$ cat config.mk
export PLATFORM = ihp-sg13g2
export DESIGN_NAME = feature_deserializer
export DESIGN_NICKNAME = d
export VERILOG_FILES = /design/src/rtl/feature_deserializer_pkg.sv /design/src/rtl/feature_frame_slot.sv /design/src/rtl/feature_deserializer.sv
export SDC_FILE = /design/constraint.sdc
export NUM_CORES = 1
export LEC_CHECK = 0
export BUFFER_PORTS_ARGS = -buffer_cell sg13g2_buf_2
export CORE_MARGIN = 20
export CORE_UTILIZATION = 40
export CTS_CLUSTER_SIZE = 8
export DETAILED_ROUTE_END_ITERATION = 7
export GPL_TIMING_DRIVEN = 0
export PLACE_DENSITY = 0.63
export SYNTH_ARGS = -nofsm -noshare
export SYNTH_HDL_FRONTEND = slang
export SYNTH_HIERARCHICAL = 1
export SYNTH_SLANG_ARGS = --single-unit
$ cat constraint.sdc
create_clock -name clk -period 1.8 [get_ports clk]
set_input_delay 0.18 -clock clk [delete_from_list [all_inputs] [get_ports clk]]
set_output_delay 0.18 -clock clk [all_outputs]
set_load 0.01 [all_outputs]
$ cat src/rtl/feature_deserializer_pkg.sv
// Shared constants and FSM state type for the feature deserializer.
// Frame geometry: channels per frame, bits per channel, lanes per beat.
package feature_deserializer_pkg;

  localparam int TOTAL_NUM_CHANNEL = 214;
  localparam int CHANNEL_WIDTH = 2;
  localparam int FEAT_LANES = 4;
  localparam int BEATS =
    (TOTAL_NUM_CHANNEL + FEAT_LANES - 1) / FEAT_LANES;

  typedef enum logic [1:0] {
    COLLECT = 2'd0,
    FULL    = 2'd1,
    DROP    = 2'd2
  } fd_state_t;

endpackage

$ cat src/rtl/feature_frame_slot.sv
// Output holding register with valid/ready handshake.
// Ports: load/load_data fill the slot; valid/data/ready face the core.
module feature_frame_slot
  import feature_deserializer_pkg::*;
#(
  parameter int W = TOTAL_NUM_CHANNEL * CHANNEL_WIDTH
) (
  input  logic         clk,
  input  logic         rst,
  input  logic         load,
  input  logic [W-1:0] load_data,
  input  logic         ready,
  output logic         valid,
  output logic [W-1:0] data
);

  logic         valid_q, valid_d;
  logic [W-1:0] data_q, data_d;

  // A load in the same cycle as an accept keeps valid high.
  always_comb begin
    valid_d = valid_q;
    data_d  = data_q;
    if (valid_q && ready) valid_d = 1'b0;
    if (load) begin
      valid_d = 1'b1;
      data_d  = load_data;
    end
  end

  always_ff @(posedge clk or negedge rst) begin
    if (!rst) begin
      valid_q <= 1'b0;
      data_q  <= '0;
    end else begin
      valid_q <= valid_d;
      data_q  <= data_d;
    end
  end

  assign valid = valid_q;
  assign data  = data_q;

endmodule

$ cat src/rtl/feature_deserializer.sv
// Assembles FEAT_LANES-wide feature beats into one frame for the core.
// Ports: sin_* stream in, fin_*/features_top frame out, frame_err/err_count.
module feature_deserializer #(
  parameter int TOTAL_NUM_CHANNEL =
    feature_deserializer_pkg::TOTAL_NUM_CHANNEL,
  parameter int CHANNEL_WIDTH =
    feature_deserializer_pkg::CHANNEL_WIDTH,
  parameter int FEAT_LANES =
    feature_deserializer_pkg::FEAT_LANES
) (
  input  logic clk,
  input  logic rst,
  input  logic sin_valid,
  output logic sin_ready,
  input  logic [FEAT_LANES*CHANNEL_WIDTH-1:0] sin_data,
  input  logic sin_last,
  output logic fin_valid,
  input  logic fin_ready,
  output logic [TOTAL_NUM_CHANNEL*CHANNEL_WIDTH-1:0] features_top,
  output logic frame_err,
  output logic [7:0] err_count
);

  import feature_deserializer_pkg::*;

  localparam int NBEATS =
    (TOTAL_NUM_CHANNEL + FEAT_LANES - 1) / FEAT_LANES;
  localparam int CNT_W = (NBEATS > 1) ? $clog2(NBEATS) : 1;
  localparam int FW = TOTAL_NUM_CHANNEL * CHANNEL_WIDTH;
  localparam logic [CNT_W-1:0] LAST_BEAT = CNT_W'(NBEATS - 1);

  fd_state_t        state_q, state_d;
  logic [CNT_W-1:0] cnt_q, cnt_d;
  logic [FW-1:0]    asm_q, asm_d;
  logic             err_q, err_d;
  logic [7:0]       err_cnt_q, err_cnt_d;

  logic accept;
  logic slot_load;
  logic slot_valid;

  // Held low during reset so nothing is taken before the FSM runs.
  assign sin_ready = rst && (state_q != FULL);
  assign accept    = sin_valid && sin_ready;
  assign slot_load = (state_q == FULL) && (!slot_valid || fin_ready);

  always_comb begin
    state_d = state_q;
    cnt_d   = cnt_q;
    err_d   = 1'b0;
    case (state_q)
      COLLECT: begin
        if (accept) begin
          if (cnt_q == LAST_BEAT) begin
            cnt_d   = '0;
            state_d = sin_last ? FULL : DROP;
            err_d   = !sin_last;
          end else if (sin_last) begin
            cnt_d = '0;
            err_d = 1'b1;
          end else begin
            cnt_d = cnt_q + 1'b1;
          end
        end
      end
      DROP: begin
        if (accept && sin_last) state_d = COLLECT;
      end
      FULL: begin
        if (slot_load) state_d = COLLECT;
      end
      default: state_d = COLLECT;
    endcase
  end

  always_comb begin
    err_cnt_d = err_cnt_q;
    if (err_d && (err_cnt_q != 8'hFF)) err_cnt_d = err_cnt_q + 8'd1;
  end

  // Channel 0 lives at the MSBs; lanes past the last channel are dropped.
  always_comb begin
    asm_d = asm_q;
    if (accept && (state_q == COLLECT)) begin
      for (int j = 0; j < FEAT_LANES; j++) begin
        if (int'(cnt_q) * FEAT_LANES + j < TOTAL_NUM_CHANNEL) begin
          asm_d[(TOTAL_NUM_CHANNEL - 1 - (int'(cnt_q) * FEAT_LANES + j))
                * CHANNEL_WIDTH +: CHANNEL_WIDTH] =
            sin_data[j*CHANNEL_WIDTH +: CHANNEL_WIDTH];
        end
      end
    end
  end

  always_ff @(posedge clk or negedge rst) begin
    if (!rst) begin
      state_q   <= COLLECT;
      cnt_q     <= '0;
      asm_q     <= '0;
      err_q     <= 1'b0;
      err_cnt_q <= 8'd0;
    end else begin
      state_q   <= state_d;
      cnt_q     <= cnt_d;
      asm_q     <= asm_d;
      err_q     <= err_d;
      err_cnt_q <= err_cnt_d;
    end
  end

  feature_frame_slot #(
    .W(FW)
  ) u_slot (
    .clk       (clk),
    .rst       (rst),
    .load      (slot_load),
    .load_data (asm_q),
    .ready     (fin_ready),
    .valid     (slot_valid),
    .data      (features_top)
  );

  assign fin_valid = slot_valid;
  assign frame_err = err_q;
  assign err_count = err_cnt_q;

endmodule

== Word level (Yosys, flattened, before mapping) ==
Index checks and enable logic that the tools add are counted.
W data, S select, Z words.

* Add/subtract/negate cells: 13
* $mul: 0
* Divide/modulo/power cells: 0
* Order comparisons: 4
* Equal/unequal tests: 9
* Shift operators: 8
* Multiplexer cells: 25
* Bitwise operators: 0
* Reduce and logical (&&, ||, !) cells: 14

{| class="wikitable"
|+ Operators by type and width
! operator !! number
|-
| $mux W428 || 7
|-
| $bwmux W428 || 4
|-
| $shift A2 B33 Y428 const A || 4
|-
| $shiftx A2 B33 Y428 || 4
|-
| $neg A11 Y33 || 3
|-
| $lt A32 B9 Y1 const B || 3
|-
| $neg A10 Y33 || 1
|-
| $sub A8 B9 Y10 const A || 3
|-
| $add A8 B2 Y9 const B || 2
|-
| $mux W6 || 2
|-
| $mux W2 || 5
|-
| $add A8 B1 Y9 const B || 1
|-
| $sub A8 B8 Y9 const A || 1
|-
| $add A8 B1 Y8 const B || 1
|-
| $lt A8 B8 Y1 const B || 1
|-
| $ne A2 B2 Y1 const B || 4
|-
| $ne A8 B8 Y1 const B || 1
|-
| $logic_and A1 B1 Y1 || 7
|-
| $add A6 B1 Y6 const B || 1
|-
| $eq A6 B6 Y1 const B || 1
|-
| $mux W1 || 6
|-
| $pmux W2 S3 || 1
|-
| $reduce_and A4 Y1 || 1
|-
| $eq A2 B1 Y1 const B || 1
|-
| other kinds (7) || 8
|}

* Bits in registers: 874
* Latch bits: 0
* RAM bits: 0
* ROM bits: 0
* Bits of input ports: 13
* Memories kept: 0

== Depth between registers and ports, before layout ==
Gate-level depths: netlist (run 1).

* Word-level depth: 14
* Mapped depth: 10
* Mapped depth without buffers: 5

== By module ==
The synthesis (run 1) kept the hierarchy.

{| class="wikitable"
|+ Modules (own cells, without submodules)
! module !! times used !! cells each !! area an instance (um^2) !! seq. area each (um^2)
|-
| feature_deserializer || 1 || 1510 || 34012.7 || 21800.0
|-
| feature_frame_slot || 1 || 907 || 30933.7 || 21016.2
|}

== Least setup slack after synthesis (run 1) ==
No wires, ideal clock.

* Kind: reg2reg
* Start: reg cnt_q[1]
* End: reg asm_q[287]
* Data arrival time: 1.207 ns
* Data required time: 1.678 ns
* Slack: 0.470 ns
* Stages on the path, launching flop included: 11
* Buffers on the path: 5
* Clock period less this slack: 1.330 ns
* Path through: dfrbpq_1 > buf_16 > o21ai_1 > buf_2 > a21o_2 > buf_8 > nand2_2 > buf_8 > nor4_2 > buf_8 > mux2_1

* Longest elaborated chain between the ends: 14
* Elaborated cells on any way between the ends: 34
* Classes of those cells: add/sub: 11; order compare: 4; shift: 8; mux: 11

{| class="wikitable"
|+ RTL lines
! what !! RTL line !! text
|-
| start, declared || feature_deserializer.sv:33 || <nowiki>logic [CNT_W-1:0] cnt_q, cnt_d;</nowiki>
|-
| start signal, assigned || feature_deserializer.sv:104 || <nowiki>cnt_q <= cnt_d;</nowiki>
|-
| branches (longest 13 deep; another with $neg A11 Y33) || n/a ||
|-
| $mux W428 (*) || feature_deserializer.sv:86 || <nowiki>if (int'(cnt_q) * FEAT_LANES + j < TOTAL_NUM_CHANNEL) begin</nowiki>
|-
| end signal, assigned || feature_deserializer.sv:105 || <nowiki>asm_q <= asm_d;</nowiki>
|-
| end, declared || feature_deserializer.sv:34 || <nowiki>logic [FW-1:0] asm_q, asm_d;</nowiki>
|}

Every way passes the cells marked *. The select of a mux whose other input is x is not followed.
A chain may end at the register's enable or synchronous reset.

== Worst setup path in the final report (run 1) ==
* Start: in sin_data[1]
* End: reg asm_q[35]

* Longest elaborated chain between the ends: 12

{| class="wikitable"
|+ RTL lines
! what !! RTL line !! text
|-
| start, declared || feature_deserializer.sv:15 || <nowiki>input logic [FEAT_LANES*CHANNEL_WIDTH-1:0] sin_data,</nowiki>
|-
| $shiftx A2 B33 Y428 (*) || feature_deserializer.sv:87 || <nowiki>asm_d[(TOTAL_NUM_CHANNEL - 1 - (int'(cnt_q) * FEAT_LANES + j))</nowiki>
|-
| $bwmux W428 (*) || feature_deserializer.sv:87 ||
|-
| $mux W428 (*) || feature_deserializer.sv:86 ||
|-
| $mux W428 (*) || feature_deserializer.sv:84 || <nowiki>if (accept && (state_q == COLLECT)) begin</nowiki>
|-
| $bwmux W428 || feature_deserializer.sv:87 ||
|-
| $mux W428 (*) || feature_deserializer.sv:86 ||
|-
| $mux W428 (*) || feature_deserializer.sv:84 ||
|-
| $bwmux W428 || feature_deserializer.sv:87 ||
|-
| $mux W428 (*) || feature_deserializer.sv:86 ||
|-
| $mux W428 (*) || feature_deserializer.sv:84 ||
|-
| $bwmux W428 || feature_deserializer.sv:87 ||
|-
| $mux W428 (*) || feature_deserializer.sv:86 ||
|}

Mark *: on every way between the ends. The rest lies on a longest branch, timed or not. The select of a mux whose other input is x is not followed.

==> results of run 1 <==
logic make-up after synthesis:
family	synth area share [%]
mux	19.9
xor+xnor	0.223
compound gates	2.34
flops	65.9
buf+inv	5.72
simple gates	5.84
through the flow:
stage	TNS [ns]	power, µW
2_1_floorplan	0	29500
5_1_grt	-0.0423	47600
3_3_place_gp	-	31100
6_report	0	46700
3_5_place_dp	-583.84	30600
4_1_cts	0	46700
how the worst max path moves through the flow:
stage / slack (ns) / to / start
floorplan: 0.47 / asm_q[287] / cnt_q[1]
global placement: -9.82 / asm_q[370] / rst
detailed placement: -1.27 / asm_q[391] / rst
CTS: 0.001 / asm_q[341] / rst
global route: -0.008 / asm_q[364] / cnt_q[3]
finish: 0.04 / asm_q[35] / sin_data[1]
critical path, delay by kind of cell:
family / cells / cell delay (ns)
simple gates: 2 / 0.47
buf+inv: 5 / 1.22
mux: 1 / 0.10
sequential cells by signal, summed over array words and instances, names as in the netlist:
register / cells
asm_q: 428
cnt_q: 6
err_count: 8
frame_err: 1
state_q: 2
u_slot/data: 428
u_slot/valid: 1
power by group:
part / switching, µW / internal, µW / total (µW)
Sequential: 399 / 27800 / 28200
Clock: 5660 / 10500 / 16100
Combinational: 1340 / 955 / 2300
Total: 7400 / 39300 / 46700
metal layers:
layer	wire [µm]	vias to the layer above	track usage [%]
Metal1	-	10900	-
Metal2	81500	10800	24.1
Metal3	76400	366	17.8
Metal4	3940	6	0.470
Metal5	60	-	0
synthesized netlist by cell type:
cell / number
sg13g2_buf_1: 67
sg13g2_nor2_2: 2
sg13g2_buf_16: 47
sg13g2_inv_2: 2
sg13g2_dfrbpq_1: 874
sg13g2_nor2_1: 28
sg13g2_and4_1: 2
sg13g2_mux2_1: 714
sg13g2_nor2b_1: 9
sg13g2_o21ai_1: 151
sg13g2_nand3b_1: 1
sg13g2_nand2b_2: 1
sg13g2_xnor2_1: 10
sg13g2_nand4_1: 16
sg13g2_and3_2: 1
sg13g2_buf_8: 8
sg13g2_nor3_1: 17
sg13g2_a21o_1: 7
sg13g2_and2_1: 52
sg13g2_nor4_2: 4
sg13g2_nor3_2: 11
sg13g2_nand3_1: 31
sg13g2_or2_1: 5
sg13g2_nor2b_2: 2
sg13g2_a21oi_1: 1
sg13g2_inv_1: 12
sg13g2_buf_4: 31
sg13g2_a21o_2: 1
sg13g2_nand2_1: 238
sg13g2_a221oi_1: 1
sg13g2_buf_2: 42
sg13g2_nor4_1: 7
sg13g2_a21oi_2: 1
sg13g2_nand2b_1: 14
sg13g2_a22oi_1: 1
sg13g2_nand2_2: 6
repair_timing:
action / 4_1_cts / 5_1_grt
setup buffers: 32 / 10
endpoints found under the hold margin: 1 / 0
resized for setup: 72 / 60
pin swaps: 19 / 19
gates cloned: 0 / 0
endpoints found under the setup margin: 770 / 350
hold buffers: 1 / 0
layout make-up:
type                    instances  area [µm²]  area share [%]
diodes                          1        5.44         0.00700
plain buffers                 193        3690            4.75
clock buffers                 130        5900            7.58
inverters                      14        79.8           0.103
multi-input cells            1334       18500            23.8
flip-flops and latches        874       42800            55.1
repair buffers                777        6770            8.71
==> flow_results.xml, run 1 <==
<?xml version="1.0" encoding="UTF-8"?>
<metrics>
  <group name="die">
    <metric name="floorplan.rows" unit="">105</metric>
    <metric name="io-pin-count" unit="">452</metric>
    <metric name="die-height" unit="µm">443</metric>
    <metric name="chipWidth" unit="µm">443</metric>
    <metric name="initial_utilization" unit="%">40.6</metric>
    <metric name="nWellTaps" unit="">0</metric>
    <metric name="design.die.area" unit="mm²">0.196</metric>
    <metric name="core_region_area" unit="mm²">0.160</metric>
  </group>
  <group name="critical_path">
    <metric name="worstPathMaxFanout" unit="">8</metric>
    <metric name="cp_common_cell" unit="">sg13g2_buf_2</metric>
    <metric name="crit_arrival" unit="ns">1.99</metric>
    <metric name="critPathLaunchType" unit="">input pin</metric>
    <metric name="path_cells" unit="">buf_2 -&gt; buf_1 -&gt; inv_1 -&gt; buf_2 -&gt; nor3_2 -&gt; buf_2 -&gt; and2_1 -&gt; mux2_1</metric>
    <metric name="cp_slowest_stage_delay" unit="ns">0.33</metric>
    <metric name="timing.reg2reg.worst_path_depth" unit="">10</metric>
    <metric name="end_kind" unit="">flop</metric>
    <metric name="reg2reg_setup_slack" unit="ns">0.05</metric>
    <metric name="cpMaxStageDelayCell" unit="">sg13g2_nor3_2</metric>
    <metric name="setup_cp_type" unit="">in -&gt; reg</metric>
    <metric name="cp_data_required_time" unit="ns">2.04</metric>
    <metric name="crit-reg2reg-launch" unit="">cnt_q[2]</metric>
    <metric name="worstReg2RegEnd" unit="">asm_q[297]</metric>
  </group>
  <group name="sta">
    <metric name="fin_crit" unit="ns">1.76</metric>
    <metric name="timing_hold_violations_final" unit="">0</metric>
    <metric name="hold_slack" unit="ns">0.0872</metric>
    <metric name="drv_fanout" unit="">1</metric>
    <metric name="slew_headroom" unit="%">76.5</metric>
    <metric name="timing.final.ws_setup" unit="ns">0.0443</metric>
    <metric name="final-setup-viol-count" unit="">0</metric>
    <metric name="clock_skew" unit="ns">0.0121</metric>
    <metric name="timing_max_transition_violations_final" unit="">0</metric>
    <metric name="achievable-frequency" unit="MHz">570</metric>
    <metric name="fraction_of_the_cycle_the_final_worst_path_needs" unit="%">97.5</metric>
    <metric name="worst_pin_slew" unit="ns">0.590</metric>
  </group>
  <group name="synth">
    <metric name="postSynthRegisterBits" unit="">874</metric>
    <metric name="synth_warnings" unit="">4</metric>
    <metric name="yosys.area.top_type" unit="">sg13g2_dfrbpq_1</metric>
    <metric name="area_share_of_the_largest_cell_type_after_synthesis" unit="%">65.9</metric>
    <metric name="netlist_area" unit="mm²">0.0649</metric>
    <metric name="postSynthNetCount" unit="">2430</metric>
    <metric name="synth.top_cells.by_area" unit="">sg13g2_dfrbpq_1 (66%), sg13g2_mux2_1 (20%), sg13g2_buf_16 (3.3%)</metric>
    <metric name="synth_cells" unit="">2417</metric>
    <metric name="fraction_of_the_yosys_area_taken_by_sequential_cells" unit="%">65.9</metric>
    <metric name="post_synth_num_cell_types" unit="">36</metric>
    <metric name="syn_area_per_cell" unit="µm²">26.9</metric>
  </group>
  <group name="grt">
    <metric name="maximum_number_of_pins_on_one_net_before_global_route_repair" unit="">17</metric>
    <metric name="grt.total_usage" unit="%">10.4</metric>
    <metric name="first_global_vias" unit="">24000</metric>
    <metric name="global_route_wire_length_before_repair" unit="mm">223</metric>
    <metric name="antenna_found_initial" unit="">2</metric>
    <metric name="grt.overflow.total" unit="">0</metric>
  </group>
  <group name="min_path">
    <metric name="min_path_cells" unit="">2</metric>
    <metric name="min-delay-start" unit="">sin_data[1]</metric>
    <metric name="hold_class" unit="">in -&gt; reg</metric>
    <metric name="hold_path_end" unit="">asm_q[99]</metric>
  </group>
  <group name="routing">
    <metric name="drcViolationCount" unit="">0</metric>
    <metric name="drt_iter0_markers" unit="">1279</metric>
    <metric name="routedWlPerCell" unit="µm">48.7</metric>
    <metric name="drt_wl_total" unit="mm">162</metric>
    <metric name="postRouteAntennaNets" unit="">0</metric>
    <metric name="routed-via-count" unit="">22100</metric>
    <metric name="drt_pass1_iterations" unit="">4</metric>
    <metric name="detailed_route_vias_per_instance" unit="">6.64</metric>
  </group>
  <group name="pwr">
    <metric name="static-leakage-power" unit="µW">5.80</metric>
    <metric name="power-per-cell-area" unit="mW/mm²">600</metric>
    <metric name="ir_drop" unit="mV">17.1</metric>
  </group>
  <group name="layout">
    <metric name="final_core_utilization" unit="%">48.6</metric>
    <metric name="final_cells" unit="">3323</metric>
    <metric name="layout.cells.most_common_list" unit="">sg13g2_dfrbpq_1 (873), sg13g2_mux2_1 (714), sg13g2_buf_2 (552), sg13g2_buf_1 (299), sg13g2_nand2_1 (235)</metric>
    <metric name="final_non_filler_cell_area" unit="mm²">0.0777</metric>
    <metric name="final_net_count" unit="">3334</metric>
    <metric name="area_growth_syn_to_layout" unit="%">19.7</metric>
    <metric name="layout_commonest_cell" unit="">sg13g2_dfrbpq_1</metric>
    <metric name="fillerInstances" unit="">8396</metric>
    <metric name="drive_above_1_share" unit="%">25.4</metric>
  </group>
  <group name="clock_tree">
    <metric name="tritoncts.num_buffers" unit="">127</metric>
    <metric name="clock_sinks" unit="">874</metric>
    <metric name="clock_latency" unit="ns">0.36</metric>
    <metric name="clockRootBuffer" unit="">sg13g2_buf_16</metric>
    <metric name="clock_tree_from_tritoncts" unit="">done</metric>
    <metric name="ctsLongestPathBuffers" unit="">3</metric>
    <metric name="clkTransAtPathRegs" unit="ns">0.02</metric>
    <metric name="htree_levels" unit="">4</metric>
  </group>
  <group name="status">
    <metric name="failed_checks" unit="">max-fanout violations</metric>
    <metric name="run_status" unit="">complete, but fails checks</metric>
  </group>
  <group name="place">
    <metric name="hpwl" unit="mm">129</metric>
    <metric name="preCtsSetupSlack" unit="ns">-1.27</metric>
    <metric name="gpl.final_weighted_congestion" unit="">0.549</metric>
    <metric name="io_buffer_count" unit="">449</metric>
    <metric name="dpl.cell_count" unit="">3153</metric>
    <metric name="place_area" unit="mm²">0.0711</metric>
  </group>
  <group name="run">
    <metric name="drv_cap" unit="">0</metric>
  </group>
</metrics>
Note: power is estimated with default switching activity, not from simulation.
==> run 2: changes to the inputs <==
- RECOVER_POWER: unset -> 50
- SYNTH_HIERARCHICAL: 1 -> unset
==> run 2 against run 1 <==
Compared with the run above: the run still ends with max-fanout violations unresolved; flip-flop and latch count stayed put; register-to-register slack got worse by 0.03 ns; fmax fell by 1.6%; first-iteration DRC count increased by 3.1%; global-route usage increased by 0.40 points; clock skew is 0.0039 ns lower; cell area fell by 1.4%; hold slack better by 0.035 ns; non-clock buffer count increased by 44; sequential share of layout area grew 0.77 points; critical path type is now reg -> reg.
==> flow_results.xml, run 2 <==
<?xml version="1.0" encoding="UTF-8"?>
<metrics>
  <group name="layout">
    <metric name="regArea" unit="mm²">0.0428</metric>
    <metric name="layout.cells.most_common_list" unit="">sg13g2_dfrbpq_1 (873), sg13g2_buf_1 (720), sg13g2_mux2_1 (604), sg13g2_nand2_1 (258), sg13g2_o21ai_1 (200)</metric>
    <metric name="layout_commonest_cell" unit="">sg13g2_dfrbpq_1</metric>
    <metric name="num_antenna_cells" unit="">0</metric>
    <metric name="area_growth_syn_to_layout" unit="%">18.7</metric>
    <metric name="drive_above_1_share" unit="%">13.6</metric>
    <metric name="final_net_count" unit="">3472</metric>
    <metric name="fillerInstances" unit="">8697</metric>
    <metric name="final_core_utilization" unit="%">48.1</metric>
    <metric name="multiInputGateArea" unit="mm²">0.0186</metric>
  </group>
  <group name="sta">
    <metric name="totalNegativeSetupSlack" unit="ns">0</metric>
    <metric name="worst_pin_slew" unit="ns">0.514</metric>
    <metric name="rsz0062_at_grt" unit="">true</metric>
    <metric name="final-setup-viol-count" unit="">0</metric>
    <metric name="timing_max_transition_violations_final" unit="">0</metric>
    <metric name="drv_fanout" unit="">1</metric>
    <metric name="achievable-frequency" unit="MHz">561</metric>
    <metric name="slew_headroom" unit="%">79.5</metric>
    <metric name="fin_crit" unit="ns">1.78</metric>
    <metric name="fraction_of_the_cycle_the_final_worst_path_needs" unit="%">99.1</metric>
    <metric name="clock_skew" unit="ns">0.00825</metric>
    <metric name="timing_hold_violations_final" unit="">0</metric>
    <metric name="timing.final.ws_setup" unit="ns">0.0160</metric>
  </group>
  <group name="critical_path">
    <metric name="setup_cp_type" unit="">reg -&gt; reg</metric>
    <metric name="worstPathMaxFanout" unit="">8</metric>
    <metric name="worstReg2RegEnd" unit="">asm_q[326]</metric>
    <metric name="cp-startpoint" unit="">cnt_q[4]</metric>
    <metric name="crit-reg2reg-launch" unit="">cnt_q[4]</metric>
    <metric name="end_kind" unit="">flop</metric>
    <metric name="critPathLaunchType" unit="">flop</metric>
    <metric name="crit_cells" unit="">11</metric>
    <metric name="cpMaxStageDelayCell" unit="">sg13g2_nor4_1</metric>
    <metric name="setup.worst_path.end" unit="">asm_q[326]</metric>
    <metric name="cpLargestDelayFamily" unit="">buffers and inverters</metric>
    <metric name="cp_data_required_time" unit="ns">2.03</metric>
    <metric name="path_cells" unit="">buf_8 -&gt; buf_4 -&gt; buf_8 -&gt; buf_2 -&gt; nor4_1 -&gt; buf_4 -&gt; buf_1 -&gt; buf_1 -&gt; and2_1 -&gt; buf_2 -&gt; mux2_1</metric>
    <metric name="cp_slowest_stage_delay" unit="ns">0.22</metric>
    <metric name="critical_path_buf_inv_count" unit="">8</metric>
    <metric name="timing.reg2reg.worst_path_depth" unit="">11</metric>
    <metric name="reg2reg_setup_slack" unit="ns">0.02</metric>
    <metric name="crit_arrival" unit="ns">2.02</metric>
  </group>
  <group name="pwr">
    <metric name="totalPowerFinal" unit="µW">45500</metric>
    <metric name="static-leakage-power" unit="µW">5.71</metric>
    <metric name="power-per-cell-area" unit="mW/mm²">594</metric>
    <metric name="ir_drop" unit="mV">25.8</metric>
  </group>
  <group name="synth">
    <metric name="postSynthRegisterBits" unit="">874</metric>
    <metric name="post_synth_num_cell_types" unit="">39</metric>
    <metric name="post_synth_most_frequent_cells" unit="">sg13g2_dfrbpq_1 (874), sg13g2_mux2_1 (604), sg13g2_nand2_1 (262), sg13g2_o21ai_1 (200), sg13g2_buf_2 (105)</metric>
    <metric name="fraction_of_the_yosys_area_taken_by_sequential_cells" unit="%">66.3</metric>
    <metric name="synth.most_common_cell" unit="">sg13g2_dfrbpq_1</metric>
    <metric name="synth_cells" unit="">2569</metric>
    <metric name="synth.top_cells.by_area" unit="">sg13g2_dfrbpq_1 (66%), sg13g2_mux2_1 (17%), sg13g2_nand2_1 (2.9%)</metric>
    <metric name="yosys.area.top_type" unit="">sg13g2_dfrbpq_1</metric>
    <metric name="syn_area_per_cell" unit="µm²">25.2</metric>
    <metric name="area_share_of_the_largest_cell_type_after_synthesis" unit="%">66.3</metric>
    <metric name="postSynthNetCount" unit="">2582</metric>
    <metric name="netlist_area" unit="mm²">0.0646</metric>
    <metric name="synth_top_flop_cell" unit="">sg13g2_dfrbpq_1</metric>
    <metric name="synth_warnings" unit="">1</metric>
  </group>
  <group name="clock_tree">
    <metric name="ctsLongestPathBuffers" unit="">3</metric>
    <metric name="clock_sinks" unit="">874</metric>
    <metric name="clockRootBuffer" unit="">sg13g2_buf_16</metric>
    <metric name="htree_levels" unit="">4</metric>
    <metric name="clock_tree_from_tritoncts" unit="">done</metric>
    <metric name="clkTransAtPathRegs" unit="ns">0.03</metric>
    <metric name="clock_latency" unit="ns">0.36</metric>
    <metric name="tritoncts.num_buffers" unit="">127</metric>
  </group>
  <group name="routing">
    <metric name="drt_iter0_markers" unit="">1319</metric>
    <metric name="postRouteAntennaNets" unit="">0</metric>
    <metric name="routedWlPerCell" unit="µm">48.3</metric>
    <metric name="metal2_routed_wirelength_after_detailed_routing" unit="mm">81.9</metric>
    <metric name="detailed_route_vias_per_instance" unit="">6.66</metric>
    <metric name="drcViolationCount" unit="">0</metric>
    <metric name="drt_pass1_iterations" unit="">5</metric>
    <metric name="highest-signal-layer" unit="">Metal5</metric>
    <metric name="routed-via-count" unit="">23100</metric>
    <metric name="wl_metal4" unit="mm">4.40</metric>
    <metric name="detailroute.wirelength.metal3" unit="mm">80.4</metric>
    <metric name="drt_wl_total" unit="mm">167</metric>
  </group>
  <group name="grt">
    <metric name="first_global_vias" unit="">24600</metric>
    <metric name="global_route_wire_length_before_repair" unit="mm">229</metric>
    <metric name="grt.overflow.total" unit="">0</metric>
    <metric name="grt.total_usage" unit="%">10.8</metric>
    <metric name="antenna_found_initial" unit="">0</metric>
    <metric name="maximum_number_of_pins_on_one_net_before_global_route_repair" unit="">17</metric>
  </group>
  <group name="place">
    <metric name="io_buffer_count" unit="">443</metric>
    <metric name="gpl.final_weighted_congestion" unit="">0.538</metric>
    <metric name="hpwl" unit="mm">131</metric>
    <metric name="preCtsSetupSlack" unit="ns">-1.29</metric>
  </group>
  <group name="min_path">
    <metric name="hold_class" unit="">in -&gt; reg</metric>
  </group>
  <group name="die">
    <metric name="io-pin-count" unit="">452</metric>
    <metric name="floorplan.rows" unit="">105</metric>
    <metric name="nWellTaps" unit="">0</metric>
    <metric name="core_region_area" unit="mm²">0.159</metric>
    <metric name="chipWidth" unit="µm">442</metric>
    <metric name="design.die.area" unit="mm²">0.195</metric>
    <metric name="initial_utilization" unit="%">40.6</metric>
    <metric name="die-height" unit="µm">442</metric>
  </group>
  <group name="run">
    <metric name="drv_cap" unit="">0</metric>
  </group>
  <group name="status">
    <metric name="run_status" unit="">complete, but fails checks</metric>
    <metric name="failed_checks" unit="">max-fanout violations</metric>
  </group>
</metrics>
-- run 2: cell types whose count changed in the layout (fill, tap and decap cells not counted), sizes merged, moves of 4 or more --
cell   delta
nor4     +15
nand3    +20
buf      +44
nand2    +22
mux2    -103
and2     -13
a21o     +58
nand4     +4
nor2     +10
o21ai    +49
nor3     +29
-- run 2: per-stage QoR --
step                instance area, µm²  instances  hold WS (ns)
finish                           76700       3461         0.122
floorplan                        64600       2569         0.255
CTS                              77100       3447        0.0236
detailed placement               70800       3307         0.275
global route                     76700       3461        0.0365
global placement                 68600       3012         0.271
-- run 2: worst register-to-register path, delay by kind of cell (launching register included) --
| family | cells | stage delay [ns] |
|---|---|---|
| muxes | 1 | 0.21 |
| buffers and inverters | 8 | 0.94 |
| and+or+nand+nor | 2 | 0.30 |
| DFF | 1 | 0.19 |
-- run 2: cell families (layout without fill, tap and decap cells) --
logic type	Yosys count	after routing	synth area share [%]
flip-flops	874	874	66.3
buffers and inverters	264	1156	5.02
multiplexers	611	611	17.2
XOR/XNOR	10	10	0.225
AO/OA/AOI/OAI	275	275	4.29
AND/OR/NAND/NOR	535	535	7.02
-- run 2: what timing repair did --
item                                   in CTS  in global routing
pin swaps                                   6                 18
setup endpoints to repair                 480                304
gates resized for setup                    95                 57
setup buffers                              10                 14
cloned                                      0                  0
endpoints found under the hold margin       1                  0
hold buffers                                1                  0
-- run 2: layer usage --
metal	vias to the layer above	GRT usage, %
Metal1	11300	-
Metal2	11200	24.6
Metal3	462	18.8
Metal4	18	0.370
Metal5	-	0.0951
-- run 2: how the worst min path moves through the flow --
stage / start / endpoint / slack, ns / cells after the start
after global placement: asm_q[376] / asm_q[376] / 0.27 / 2
after CTS: sin_data[0] / asm_q[266] / 0.02 / 3
after floorplan: state_q[0] / state_q[1] / 0.26 / 1
after detailed placement: state_q[0] / state_q[1] / 0.28 / 1
after global routing: sin_data[0] / asm_q[10] / 0.04 / 3
final: sin_data[0] / asm_q[10] / 0.12 / 3
-- run 2: where the power goes --
| group | internal [µW] | switching (µW) |
|---|---|---|
| Sequential | 27100 | 208 |
| Combinational | 813 | 1250 |
| Clock | 10500 | 5680 |
-- run 2: final cells by class --
class                   count  area share [%]
flip-flops and latches    874            55.8
multi-input cells        1431            24.3
repair buffers            761            7.80
clock buffers             130            7.69
plain buffers             253            4.26
inverters                  11          0.0828
clock inverters             1         0.00710
==> run 3: changes to the inputs <==
- CTS_CLUSTER_SIZE: 8 -> 5
- SYNTH_HIERARCHICAL: unset -> 1
==> run 3 against run 2 <==
Compared with the run above: the run still ends with max-fanout violations unresolved; die area rose by 0.47%; total power rose by 26%; highest routed layer unchanged; non-clock buffer count fell by 22; largest cell class unchanged; flip-flop and latch count did not move.
==> flow_results.xml, run 3 (same netlist as run 1, synthesis figures left out) <==
<?xml version="1.0" encoding="UTF-8"?>
<metrics>
  <group name="critical_path">
    <metric name="cp_common_cell" unit="">sg13g2_buf_1</metric>
    <metric name="setup_cp_type" unit="">reg -&gt; reg</metric>
    <metric name="cpMaxStageDelayCell" unit="">sg13g2_buf_1</metric>
    <metric name="end_kind" unit="">flop</metric>
    <metric name="crit_arrival" unit="ns">2.06</metric>
    <metric name="critical_path_buf_inv_count" unit="">5</metric>
    <metric name="cpLargestDelayFamily" unit="">buffers and inverters</metric>
    <metric name="cp_slowest_stage_delay" unit="ns">0.29</metric>
    <metric name="cp_data_required_time" unit="ns">2.10</metric>
    <metric name="critPathLaunchType" unit="">flop</metric>
    <metric name="path_cells" unit="">buf_8 -&gt; buf_2 -&gt; buf_1 -&gt; nand4_1 -&gt; buf_1 -&gt; nor2_1 -&gt; buf_1 -&gt; mux2_1</metric>
    <metric name="worstPathMaxFanout" unit="">8</metric>
  </group>
  <group name="status">
    <metric name="failed_checks" unit="">max-fanout violations</metric>
    <metric name="run_status" unit="">complete, but fails checks</metric>
  </group>
  <group name="grt">
    <metric name="maximum_number_of_pins_on_one_net_before_global_route_repair" unit="">17</metric>
    <metric name="grt.total_usage" unit="%">10.6</metric>
    <metric name="grt.overflow.total" unit="">0</metric>
    <metric name="global_route_wire_length_before_repair" unit="mm">228</metric>
    <metric name="antenna_found_initial" unit="">1</metric>
    <metric name="first_global_vias" unit="">24700</metric>
  </group>
  <group name="clock_tree">
    <metric name="clock_tree_from_tritoncts" unit="">done</metric>
    <metric name="clock_latency" unit="ns">0.43</metric>
    <metric name="htree_levels" unit="">5</metric>
    <metric name="ctsLongestPathBuffers" unit="">4</metric>
    <metric name="clockRootBuffer" unit="">sg13g2_buf_16</metric>
    <metric name="tritoncts.num_buffers" unit="">224</metric>
    <metric name="clkTransAtPathRegs" unit="ns">0.02</metric>
    <metric name="clock_sinks" unit="">874</metric>
  </group>
  <group name="pwr">
    <metric name="totalPowerFinal" unit="µW">57300</metric>
    <metric name="pwr-share-comb" unit="%">4.1</metric>
    <metric name="power-per-cell-area" unit="mW/mm²">696</metric>
    <metric name="ir_drop" unit="mV">11.6</metric>
    <metric name="p_sw" unit="µW">9190</metric>
    <metric name="p_int" unit="µW">48100</metric>
    <metric name="power.share.sequential" unit="%">49.3</metric>
    <metric name="static-leakage-power" unit="µW">5.61</metric>
    <metric name="clkPwrFrac" unit="%">46.6</metric>
    <metric name="switching_share" unit="%">16.0</metric>
  </group>
  <group name="routing">
    <metric name="metal2_routed_wirelength_after_detailed_routing" unit="mm">83.1</metric>
    <metric name="detailed_route_vias_per_instance" unit="">6.56</metric>
    <metric name="drt_wl_total" unit="mm">165</metric>
    <metric name="drt_iter0_markers" unit="">1304</metric>
    <metric name="wl_metal4" unit="mm">3.98</metric>
    <metric name="routed-via-count" unit="">22700</metric>
    <metric name="drcViolationCount" unit="">0</metric>
    <metric name="drt_pass1_iterations" unit="">4</metric>
    <metric name="postRouteAntennaNets" unit="">0</metric>
    <metric name="routedWlPerCell" unit="µm">47.7</metric>
    <metric name="detailroute.wirelength.metal3" unit="mm">77.7</metric>
  </group>
  <group name="layout">
    <metric name="layout.cells.most_common_list" unit="">sg13g2_dfrbpq_1 (873), sg13g2_buf_1 (732), sg13g2_mux2_1 (714), sg13g2_buf_16 (288), sg13g2_nand2_1 (231)</metric>
    <metric name="final_net_count" unit="">3453</metric>
    <metric name="drive_above_1_share" unit="%">15.8</metric>
    <metric name="multiInputGateArea" unit="mm²">0.0185</metric>
    <metric name="fillerInstances" unit="">8192</metric>
    <metric name="final_cells" unit="">3454</metric>
    <metric name="regArea" unit="mm²">0.0428</metric>
    <metric name="area_growth_syn_to_layout" unit="%">26.7</metric>
    <metric name="layout_commonest_cell" unit="">sg13g2_dfrbpq_1</metric>
    <metric name="final_non_filler_cell_area" unit="mm²">0.0823</metric>
    <metric name="num_antenna_cells" unit="">0</metric>
  </group>
  <group name="place">
    <metric name="place_area" unit="mm²">0.0711</metric>
    <metric name="hpwl" unit="mm">129</metric>
    <metric name="dpl.cell_count" unit="">3153</metric>
    <metric name="io_buffer_count" unit="">449</metric>
    <metric name="gpl.final_weighted_congestion" unit="">0.549</metric>
  </group>
  <group name="die">
    <metric name="initial_utilization" unit="%">40.6</metric>
    <metric name="io-pin-count" unit="">452</metric>
    <metric name="die-height" unit="µm">443</metric>
    <metric name="core_region_area" unit="mm²">0.160</metric>
    <metric name="floorplan.rows" unit="">105</metric>
    <metric name="nWellTaps" unit="">0</metric>
    <metric name="chipWidth" unit="µm">443</metric>
    <metric name="design.die.area" unit="mm²">0.196</metric>
  </group>
  <group name="sta">
    <metric name="achievable-frequency" unit="MHz">566</metric>
    <metric name="hold_slack" unit="ns">0.127</metric>
    <metric name="timing_hold_violations_final" unit="">0</metric>
    <metric name="fin_crit" unit="ns">1.77</metric>
    <metric name="final-setup-viol-count" unit="">0</metric>
    <metric name="drv_fanout" unit="">1</metric>
    <metric name="fraction_of_the_cycle_the_final_worst_path_needs" unit="%">98.1</metric>
    <metric name="rsz0062_at_grt" unit="">false</metric>
    <metric name="worst_pin_slew" unit="ns">0.574</metric>
    <metric name="totalNegativeSetupSlack" unit="ns">0</metric>
    <metric name="slew_headroom" unit="%">77.1</metric>
    <metric name="clock_skew" unit="ns">0.0332</metric>
    <metric name="timing_max_transition_violations_final" unit="">0</metric>
  </group>
  <group name="min_path">
    <metric name="hold_class" unit="">in -&gt; reg</metric>
  </group>
  <group name="run">
    <metric name="drv_cap" unit="">0</metric>
  </group>
</metrics>
[run 3: cell count changes in the layout (fill, tap and decap cells not counted), sizes merged, moves of 15 or more]
cell and change:
a21o -58, buf +85, mux2 +103, nand2 -22
nand3 -20, nor3 -29, nor4 -15, o21ai -49
[run 3: final timing paths]
path,from,end,slack (ns),cells past startpoint
worst max-delay path,cnt_q[5],asm_q[137],0.03,8
worst min-delay path,sin_data[2],asm_q[0],0.13,3
worst max register to register,cnt_q[5],asm_q[137],0.03,8
worst min register to register,asm_q[274],asm_q[274],0.28,2
max in group asynchronous,rst,asm_q[82],0.29,7
min in group asynchronous,rst,u_slot/data[11],0.16,2
[run 3: worst register-to-register path, stage delays in order, from the launching register on]
cell and delay [ns]:
sg13g2_dfrbpq_1 0.18, sg13g2_buf_8 0.08, sg13g2_buf_2 0.10, sg13g2_buf_1 0.24, sg13g2_nand4_1 0.15, sg13g2_buf_1 0.17, sg13g2_nor2_1 0.21, sg13g2_buf_1 0.29
sg13g2_mux2_1 0.23
[run 3: per-layer routing]
layer	vias up	track usage (%)	share of wire, %
Metal1	11200	-	-
Metal2	11100	24.5	50
Metal3	394	18.2	47
Metal4	12	0.463	2.4
Metal5	-	0	0.029
[run 3: layout make-up]
type / instances / area share [%]
multi-input cells: 1334 / 22.5
flip-flops and latches: 874 / 52.1
plain buffers: 185 / 4.35
repair buffers: 807 / 7.83
clock buffers: 239 / 13.2
inverters: 14 / 0.0971
clock inverters: 1 / 0.00662
[run 3: power groups by stage]
| stage | registers [µW] | logic [µW] | clock network [µW] |
|---|---|---|---|
| CTS | 28300 | 2240 | 26700 |
| floorplan | 28300 | 1160 | 0 |
| finish | 28300 | 2330 | 26700 |
| global route | 28300 | 2520 | 27600 |
| global placement | 29200 | 1890 | 0 |
| detailed placement | 28400 | 2130 | 0 |
[run 3: what timing repair did]
action | 4_1_cts | 5_1_grt
gates resized for setup | 76 | 88
hold buffers | 3 | 0
endpoints found under the hold margin | 4 | 0
setup endpoints to repair | 767 | 368
setup buffers | 31 | 39
pin swaps | 22 | 35
[run 3: metrics by stage]
stage	setup slack, ns	util, %
final	0.0333	51.5
after floorplan	0.470	-
after CTS	0.0000240	51.6
after global placement	-9.82	43.2
after detailed placement	-1.27	44.5
after global routing	0.00250	51.5
